===== src/rtl/mips_mem_pkg.sv =====
// Shared types and width helpers for the unified instruction/data memory port arbiter.
package mips_mem_pkg;

  typedef enum logic [1:0] {IDLE, WAIT, RESP} arb_state_t;
  typedef enum logic {OWN_IF, OWN_DM} owner_t;

  // Starve counter width; covers STARVE_MAX up to 15.
  localparam int STV_W = 4;

  // Latency counter width: clog2(RD_LATENCY+1), never below one bit.
  function automatic int lat_w(input int lat);
    return (lat < 1) ? 1 : $clog2(lat + 1);
  endfunction

endpackage


===== src/rtl/arb_fair_pick.sv =====
// Winner select between fetch and data requesters; data has priority unless
// fetch has been passed over STARVE_MAX consecutive times.
module arb_fair_pick
  import mips_mem_pkg::*;
#(
  parameter int STARVE_MAX = 4
) (
  input  logic clk,
  input  logic rst,
  input  logic if_req,
  input  logic dm_req,
  input  logic issue,
  output logic pick_if
);

  localparam logic [STV_W-1:0] STV_MAX = STV_W'(STARVE_MAX);

  logic [STV_W-1:0] starve_reg;

  assign pick_if = if_req && (!dm_req || (starve_reg == STV_MAX));

  always_ff @(posedge clk or posedge rst) begin
    if (rst) begin
      starve_reg <= '0;
    end else if (issue) begin
      // Only a data grant that bypasses a waiting fetch counts as starvation.
      if (pick_if || !if_req) begin
        starve_reg <= '0;
      end else if (starve_reg != STV_MAX) begin
        starve_reg <= starve_reg + 1'b1;
      end
    end
  end

endmodule


===== src/rtl/mem_port_arbiter.sv =====
// Shares one single-port synchronous memory between instruction fetch and data
// requesters with a req/gnt/rvalid handshake and one access outstanding.
module mem_port_arbiter
  import mips_mem_pkg::*;
#(
  parameter int AW         = 32,
  parameter int DW         = 32,
  parameter int RD_LATENCY = 1,
  parameter int STARVE_MAX = 4
) (
  input  logic          clk,
  input  logic          rst,
  input  logic          if_req,
  input  logic [AW-1:0] if_addr,
  output logic          if_gnt,
  output logic          if_rvalid,
  output logic [DW-1:0] if_rdata,
  input  logic          dm_req,
  input  logic          dm_we,
  input  logic [AW-1:0] dm_addr,
  input  logic [DW-1:0] dm_wdata,
  output logic          dm_gnt,
  output logic          dm_rvalid,
  output logic [DW-1:0] dm_rdata,
  output logic          mem_cen,
  output logic          mem_wen,
  output logic [AW-1:0] mem_a,
  output logic [DW-1:0] mem_d,
  input  logic [DW-1:0] mem_q
);

  localparam int LW = lat_w(RD_LATENCY);
  localparam logic [LW-1:0] LAT_LAST = LW'(RD_LATENCY - 1);

  arb_state_t    state_reg, state_next;
  owner_t        owner_reg;
  logic          we_reg;
  logic [LW-1:0] lat_reg;
  logic [DW-1:0] if_rdata_reg, dm_rdata_reg;
  logic [AW-1:0] a_reg;
  logic [DW-1:0] d_reg;
  logic          issue;
  logic          pick_if;
  logic          lat_done;

  // Gated by rst so that grants and the memory enable fall immediately on reset.
  assign issue    = !rst && (state_reg != WAIT) && (if_req || dm_req);
  assign lat_done = (state_reg == WAIT) && (lat_reg == LAT_LAST);
  assign if_rdata = if_rdata_reg;
  assign dm_rdata = dm_rdata_reg;

  arb_fair_pick #(
    .STARVE_MAX(STARVE_MAX)
  ) u_pick (
    .clk    (clk),
    .rst    (rst),
    .if_req (if_req),
    .dm_req (dm_req),
    .issue  (issue),
    .pick_if(pick_if)
  );

  always_comb begin
    state_next = state_reg;
    if_gnt     = 1'b0;
    dm_gnt     = 1'b0;
    if_rvalid  = 1'b0;
    dm_rvalid  = 1'b0;
    mem_cen    = 1'b0;
    mem_wen    = 1'b0;
    mem_a      = a_reg;
    mem_d      = d_reg;

    case (state_reg)
      WAIT: begin
        if (lat_done) begin
          state_next = RESP;
        end
      end
      RESP: begin
        if_rvalid  = (owner_reg == OWN_IF);
        dm_rvalid  = (owner_reg == OWN_DM);
        state_next = IDLE;
      end
      default: state_next = state_reg;
    endcase

    // Issue overrides RESP's return to IDLE, giving back-to-back accesses.
    if (issue) begin
      state_next = WAIT;
      mem_cen    = 1'b1;
      if (pick_if) begin
        if_gnt = 1'b1;
        mem_a  = if_addr;
      end else begin
        dm_gnt  = 1'b1;
        mem_a   = dm_addr;
        mem_wen = dm_we;
        mem_d   = dm_wdata;
      end
    end
  end

  always_ff @(posedge clk or posedge rst) begin
    if (rst) begin
      state_reg    <= IDLE;
      owner_reg    <= OWN_IF;
      we_reg       <= 1'b0;
      lat_reg      <= '0;
      if_rdata_reg <= '0;
      dm_rdata_reg <= '0;
      a_reg        <= '0;
      d_reg        <= '0;
    end else begin
      state_reg <= state_next;
      if (issue) begin
        owner_reg <= pick_if ? OWN_IF : OWN_DM;
        we_reg    <= !pick_if && dm_we;
        lat_reg   <= '0;
        a_reg     <= mem_a;
        d_reg     <= mem_d;
      end else if (state_reg == WAIT) begin
        lat_reg <= lat_reg + 1'b1;
      end
      if (lat_done) begin
        if (owner_reg == OWN_IF) begin
          if_rdata_reg <= mem_q;
        end else begin
          dm_rdata_reg <= we_reg ? '0 : mem_q;
        end
      end
    end
  end

endmodule


===== config.mk =====
export PLATFORM = ihp-sg13g2
export DESIGN_NAME = mem_port_arbiter
export DESIGN_NICKNAME = d
export VERILOG_FILES = /design/src/rtl/mips_mem_pkg.sv /design/src/rtl/arb_fair_pick.sv /design/src/rtl/mem_port_arbiter.sv
export SDC_FILE = /design/constraint.sdc
export NUM_CORES = 1
export LEC_CHECK = 0
export ABC_AREA = 0
export BUFFER_PORTS_ARGS = -buffer_cell sg13g2_buf_2
export CAP_MARGIN = 20
export CELL_PAD_IN_SITES_DETAIL_PLACEMENT = 0
export CELL_PAD_IN_SITES_GLOBAL_PLACEMENT = 1
export CORE_ASPECT_RATIO = 1.1
export CORE_MARGIN = 20
export CORE_UTILIZATION = 36
export DETAILED_ROUTE_END_ITERATION = 10
export PLACE_DENSITY = 0.88
export SYNTH_ARGS = -nofsm -noshare
export SYNTH_HDL_FRONTEND = slang
export SYNTH_SLANG_ARGS = --single-unit

===== constraint.sdc =====
create_clock -name clk -period 3 [get_ports clk]
set_input_delay 0.6 -clock clk [delete_from_list [all_inputs] [get_ports clk]]
set_output_delay 0.6 -clock clk [all_outputs]
set_load 0.01 [all_outputs]

==> results by group, run 1 <==
Logic synthesis
  • Syn. warnings: 1
  • Avg Cell Area, Syn: 19.1 um2
  • FF+latch count, synth: 137
  • Register area share after synthesis: 56.1%
  • Gate Count Post-Synth: 626
  • Synth cell types: 22
  • Syn_nets: 759
  • Post-Synthesis Cell Area: 12,000 um2

STA
  • Final worst slack: 0.434 ns
  • Final Max Tran Viols: 0
  • Worst Skew: 0.0258 ns
  • Max-fanout violation count: 1
  • Slew headroom: 79.0%
  • Final Setup Violations: 0
  • Period utilisation layout: 85.5%
  • RSZ-0062 raised after global routing: no
  • Final hold vios: 0
  • Fmax: 390 MHz
  • Fin crit period: 2.57 ns
  • Hold WS: 0.279 ns
  • TNS Setup: 0 ns
  • Slew @ Worst Pin: 0.527 ns

Worst setup path
  • CP Max Fanout: 8
  • Crit-path leading delay family: buffers and inverters
  • Worst r2r src: state_reg[0]
  • Crit-path cells: buf_2 -> nor2_1 -> or3_1 -> a21oi_2 -> buf_2 -> buf_1 -> mux2_1 -> buf_2
  • Largest stage delay, worst path: 0.24 ns
  • Critical Path AT: 1.97 ns
  • Critical Path RT: 2.40 ns
  • CP endpoint kind: primary output
  • CP dominant cell by count: buf_2
  • CP bufs+invs: 4
  • CP startpoint: if_req
  • Slowest CP cell: a21oi_2
  • Startpoint types: input pin
  • Crit Path Class: in2out

GRT
  • Antenna violations before repair: 0
  • Largest net degree at the start of global routing: 17
  • GRT Util Overall: 7.77%
  • First-pass GRT wire length: 43.1 mm
  • Congestion Overflow GR: 0
  • Vias in the first global route: 6,036

Clocking
  • Clk buf depth: 3
  • CTS resizes: 0
  • Setup bufs post-CTS: 0
  • Hold-fix buffer count after cts: 0
  • Clock tree root buffer cell: buf_8
  • Cts bufs inserted: 49
  • Clk slew on worst S/H paths: 0.02 ns
  • # H-tree levels: 5
  • CTS sink cnt: 137
  • TritonCTS clock tree: built
  • Worst skew pair latency: 0.38 ns

Routing
  • Pre-antenna DRT Iters: 4
  • Detail-routed via count per cell: 5.75
  • Post-DRT Antenna Nets: 0
  • DRT Wirelength: 29.4 mm
  • Iter 0 DRT Violations: 196
  • Per-cell routed wire length: 29.6 um
  • DR vias: 5,700
  • DRC violations left: 0

Hold path
  • Hold wc startpoint: dm_rdata[14]
  • Worst Hold Class: reg2reg

Placement
  • GPL Wtd Cong: 0.578
  • Dpl ws: 0.429 ns
  • Placed Area: 14,600 um2
  • IO Port Bufs: 266
  • Placed wire-length estimate: 23.9 mm

Floorplan
  • Die height: 231 um
  • Die Wd: 214 um
  • Core area: 32,100 um2
  • Initial Util: 37.3%
  • Die Area: 49,400 um2
  • Tap Count: 0
  • IO Pins: 267
  • Site Rows: 49

Final layout
  • Synthesis-to-layout area growth: 34.9%
  • Nets: 1,117
  • N_diodes: 0
  • Fraction of layout cells with a size suffix above 1: 32.5%
  • Final Cell Area: 16,100 um2

Job
  • Max-Cap Viols: 0

Outcome
  • Outcome: finished, violations left
  • Failing checks: max-fanout violations

Pwr
  • VDD IR max: 4.92 mV
  • Pwr Density: 531 nW/um2
  • Total Power: 8.57 mW
  • P_leak: 1130 nW
-- worst paths after layout --
kind	cells past startpoint	to	slack [ns]
hold / removal	2	dm_rdata[14]	0.28
setup reg to reg	8	a_reg[14]	1.42
max in group asynchronous	5	dm_rdata[24]	1.66
min in group asynchronous	2	a_reg[17]	0.52
setup / recovery	8	mem_d[6]	0.43
hold reg to reg	2	dm_rdata[14]	0.28
-- synthesized netlist by cell type, drive strengths merged --
| master | instances | area share, % |
|---|---|---|
| dfrbpq | 137 | 56 |
| mux2 | 97 | 15 |
| o21ai | 70 | 5.3 |
| a22oi | 64 | 5.8 |
| buf | 52 | 4.0 |
| a21oi | 37 | 2.9 |
| inv | 37 | 1.7 |
| nand2 | 37 | 2.2 |
| and2 | 36 | 2.7 |
| nand2b | 33 | 2.5 |
| nor2 | 7 | 0.42 |
| nor2b | 6 | 0.45 |
| nand3 | 4 | 0.30 |
| a21o | 3 | 0.32 |
| nand4 | 3 | 0.27 |
| nand3b | 1 | 0.11 |
| nor4 | 1 | 0.091 |
| or3 | 1 | 0.11 |
-- metrics by stage --
| stage | cells | utilization, % |
|---|---|---|
| 6_report | 991 | 50.3 |
| 5_1_grt | 991 | 50.3 |
| 4_1_cts | 991 | 50.3 |
| 3_5_place_dp | 933 | 45.5 |
| 3_3_place_gp | 933 | 45.5 |
| 2_1_floorplan | 626 | - |
-- kinds of logic (layout without fill, tap and decap cells) --
family | Yosys count | after routing | share of synthesized area, %
AOI/OAI and AO/OA | 174 | 174 | 14.3
buffers and inverters | 89 | 454 | 5.67
muxes | 97 | 97 | 14.7
and+or+nand+nor | 129 | 129 | 9.24
DFF | 137 | 137 | 56.1
-- worst register-to-register path: cells and delay by family, from the launching register on --
family / cells / stage delay [ns]
flip-flops: 1 / 0.25
AND/OR/NAND/NOR: 2 / 0.37
buffers and inverters: 4 / 0.68
AO/OA/AOI/OAI: 2 / 0.16
-- routing by layer --
metal | vias to the layer above | global-route usage (%) | routed length [um]
Metal1 | 3023 | - | -
Metal2 | 2611 | 18.2 | 14900
Metal3 | 66 | 13.3 | 14100
Metal4 | 0 | 0 | 441
Metal5 | - | 0 | 0
-- where the power goes --
part	switching (mW)	internal [mW]
sequential	0.261	3.66
combinational	1.19	1.21
clock	0.663	1.59
total	2.11	6.46
-- placed cells by master (no fill, tap or decap), drive strengths merged, types with 4 or more instances in the layout --
cell type / count
buf: 408
dfrbpq: 137
mux2: 97
o21ai: 70
a22oi: 64
inv: 46
nand2: 37
a21oi: 37
and2: 36
nand2b: 33
nor2: 7
nor2b: 6
nand3: 4
-- cell type report --
| cell class | count | area (um2) |
|---|---|---|
| fill | 1808 | 16000 |
| timing repair buffer | 359 | 3100 |
| inverter | 37 | 203 |
| sequential | 137 | 6710 |
| clock inverter | 9 | 49.0 |
| clock buffer | 49 | 1500 |
| multi-input combinational | 400 | 4580 |
Power figures use the tool's default switching activity.
==> run 2, diff against run 1 <==
- GPL_TIMING_DRIVEN: unset -> 0
==> results by group, run 2 (synthesis results as in run 1) <==
STA
  • RSZ-0062 raised after global routing: no
  • Final Max Tran Viols: 0 (unchanged)
  • Max-fanout violation count: 1 (unchanged)
  • Final hold vios: 0 (unchanged)
  • Hold WS: 0.281 ns (+0.00242 ns)
  • TNS Setup: 0 ns (unchanged)
  • Fmax: 352 MHz (-9.6%)
  • Final Setup Violations: 0 (unchanged)
  • Slew @ Worst Pin: 0.280 ns (-0.247 ns)
  • Period utilisation layout: 94.6% (+9.1 points)
  • Worst Skew: 0.0210 ns (-0.00475 ns)
  • Slew headroom: 88.8% (+9.8 points)
  • Fin crit period: 2.84 ns (+0.273 ns)

GRT
  • GRT Metal4 Usage: 0% (unchanged)
  • Vias in the first global route: 6,404 (+6.1%)
  • Gr busiest metal: Metal2
  • First-pass GRT wire length: 48.0 mm (+11%)
  • Largest net degree at the start of global routing: 17 (unchanged)
  • Congestion Overflow GR: 0 (unchanged)
  • Metal3 Usage GRT: 14.6% (+1.3 points)
  • GRT Util Overall: 8.72% (+0.94 points)
  • Grt Metal2 use: 20.9% (+2.6 points)
  • Antenna violations before repair: 0 (unchanged)

Clocking
  • Hold-fix buffer count after cts: 0 (unchanged)
  • Cts bufs inserted: 49 (unchanged)
  • Setup bufs post-CTS: 0 (unchanged)
  • CTS sink cnt: 137 (unchanged)
  • # H-tree levels: 5 (unchanged)
  • TritonCTS clock tree: built
  • Clk slew on worst S/H paths: 0.02 ns (about the same)
  • CTS resizes: 0 (unchanged)
  • Clk buf depth: 3 (unchanged)
  • Clock tree root buffer cell: buf_8
  • Worst skew pair latency: 0.37 ns (about the same)

Routing
  • Per-cell routed wire length: 32.4 um (+9.5%)
  • Post-DRT Antenna Nets: 0 (unchanged)
  • DRC violations left: 0 (unchanged)
  • Pre-antenna DRT Iters: 4 (unchanged)
  • DRT Wirelength: 33.1 mm (+13%)
  • DR vias: 5,892 (+3.4%)
  • Iter 0 DRT Violations: 219 (+12%)
  • Detail-routed via count per cell: 5.78 (+0.53%)

Pwr
  • Comb pwr share: 29.3% (+1.3 points)
  • Sw power: 2.20 mW (+4.2%)
  • Pwr Density: 530 nW/um2 (about the same)
  • Sw Share: 25.2% (+0.60 points)
  • Int Power: 6.52 mW (+0.92%)
  • P_leak: 1110 nW (-1.6%)
  • VDD IR max: 6.42 mV (+30%)
  • Clk pwr share: 26.0% (-0.3 points)
  • Sequential share of power: 44.7% (-1.0 points)

Worst setup path
  • Worst reg2reg setup slack: 1.53 ns (+0.11 ns)
  • Critical Path AT: 2.24 ns (+0.27 ns)
  • Largest stage delay, worst path: 0.24 ns (about the same)
  • CP dominant cell by count: buf_1
  • Crit-path cells: buf_1 -> nor2_1 -> or3_1 -> buf_2 -> a21oi_2 -> buf_8 -> buf_1 -> buf_8 -> buf_1 -> mux2_1 -> buf_2
  • Crit Path Class: in2out
  • CP Max Fanout: 8 (unchanged)
  • End of the worst register-to-register path: a_reg[15]
  • Startpoint types: input pin
  • Critical Path RT: 2.40 ns (about the same)
  • Slowest CP cell: buf_1
  • R2R depth: 9 (+1)
  • CP endpoint kind: primary output
  • Worst r2r src: state_reg[0]

Job
  • Max-Cap Viols: 0 (unchanged)

Final layout
  • Synthesis-to-layout area growth: 37.3%
  • Fraction of layout cells with a size suffix above 1: 32.7% (+0.19 points)
  • Area of the multi-input gates: 4580 um2 (unchanged)
  • Commonest non-fill, non-tap cell in the layout: buf_2
  • FILL cells: 1,811 (+0.17%)
  • Nets: 1,145 (+2.5%)
  • N_diodes: 0 (unchanged)
  • Storage cell area: 6710 um2 (unchanged)
  • Commonest cells after routing, fill and taps aside: 276 x buf_2, 137 x dfrbpq_1, 105 x buf_1

Floorplan
  • Die Wd: 214 um (unchanged)
  • Core area: 32,100 um2 (unchanged)
  • Die height: 231 um (unchanged)
  • Die Area: 49,400 um2 (unchanged)
  • Site Rows: 49 (unchanged)
  • IO Pins: 267 (unchanged)
  • Tap Count: 0 (unchanged)
  • Initial Util: 37.3% (unchanged)

Placement
  • IO Port Bufs: 265 (-0.38%)
  • GPL Wtd Cong: 0.577 (about the same)
  • Placed wire-length estimate: 26.4 mm (+11%)

Outcome
  • Failing checks: max-fanout violations
  • Outcome: finished, violations left

Hold path
  • Worst Hold Class: reg2reg
  • WHS Endpoint: dm_rdata[18]
  • Hold wc startpoint: dm_rdata[18]
  • Hold depth: 2 (unchanged)
## run 2: cell types whose count changed in the layout (fill, tap and decap cells not counted)
cell / previous run / this run
buf_4: 0 / 2
buf_2: 271 / 276
buf_1: 88 / 105
buf_8: 33 / 37
## run 2: worst max path at each step
stage	start	end	cells after the start	slack, ns
after floorplan	rst	state_reg[1]	4	0.90
after global placement	rst	state_reg[1]	5	0.21
after detailed placement	if_req	mem_d[0]	11	0.16
after CTS	if_req	mem_d[6]	11	0.15
after global routing	if_req	mem_d[11]	11	0.04
final	if_req	mem_d[7]	11	0.16
## run 2: power groups by stage
| stage | Combinational (mW) | Clock [mW] | Sequential (mW) |
|---|---|---|---|
| after floorplan | 1.35 | 0 | 3.94 |
| after global placement | 2.45 | 0 | 3.90 |
| after detailed placement | 2.57 | 0 | 3.91 |
| after CTS | 2.58 | 2.29 | 3.90 |
| after global routing | 2.79 | 2.39 | 3.95 |
| final | 2.55 | 2.27 | 3.90 |
## run 2: worst max-delay path: cells and delay by family
family	cells	cell delay, ns
AND/OR/NAND/NOR	2	0.19
multiplexers	1	0.23
buffers and inverters	7	1.05
AO/OA/AOI/OAI	1	0.16
## run 2: metal layers
metal	up-vias	wire length (um)	share of wire, %
Metal1	3084	-	-
Metal5	-	0	0
Metal2	2727	16600	50
Metal4	0	766	2.3
Metal3	81	15700	47
## run 2: per-stage QoR
| stage | setup slack, ns | std cells | utilization [%] | total power [mW] | instance area [um2] |
|---|---|---|---|---|---|
| 3_3_place_gp | 0.212 | 891 | 44.8 | 6.35 | 14400 |
| 2_1_floorplan | 0.904 | 626 | - | 5.29 | 12000 |
| 5_1_grt | 0.0429 | 1019 | 51.2 | 9.14 | 16400 |
| 6_report | 0.161 | 1019 | 51.2 | 8.71 | 16400 |
| 3_5_place_dp | 0.162 | 961 | 46.4 | 6.48 | 14900 |
| 4_1_cts | 0.155 | 1019 | 51.2 | 8.77 | 16400 |
## run 2: cell type report
class | count | share of cell area [%]
clock inverter | 9 | 0.298
clock buffer | 49 | 9.15
sequential | 137 | 40.8
buffer | 52 | 2.90
inverter | 37 | 1.24
timing repair buffer | 335 | 17.7
multi-input combinational | 400 | 27.8
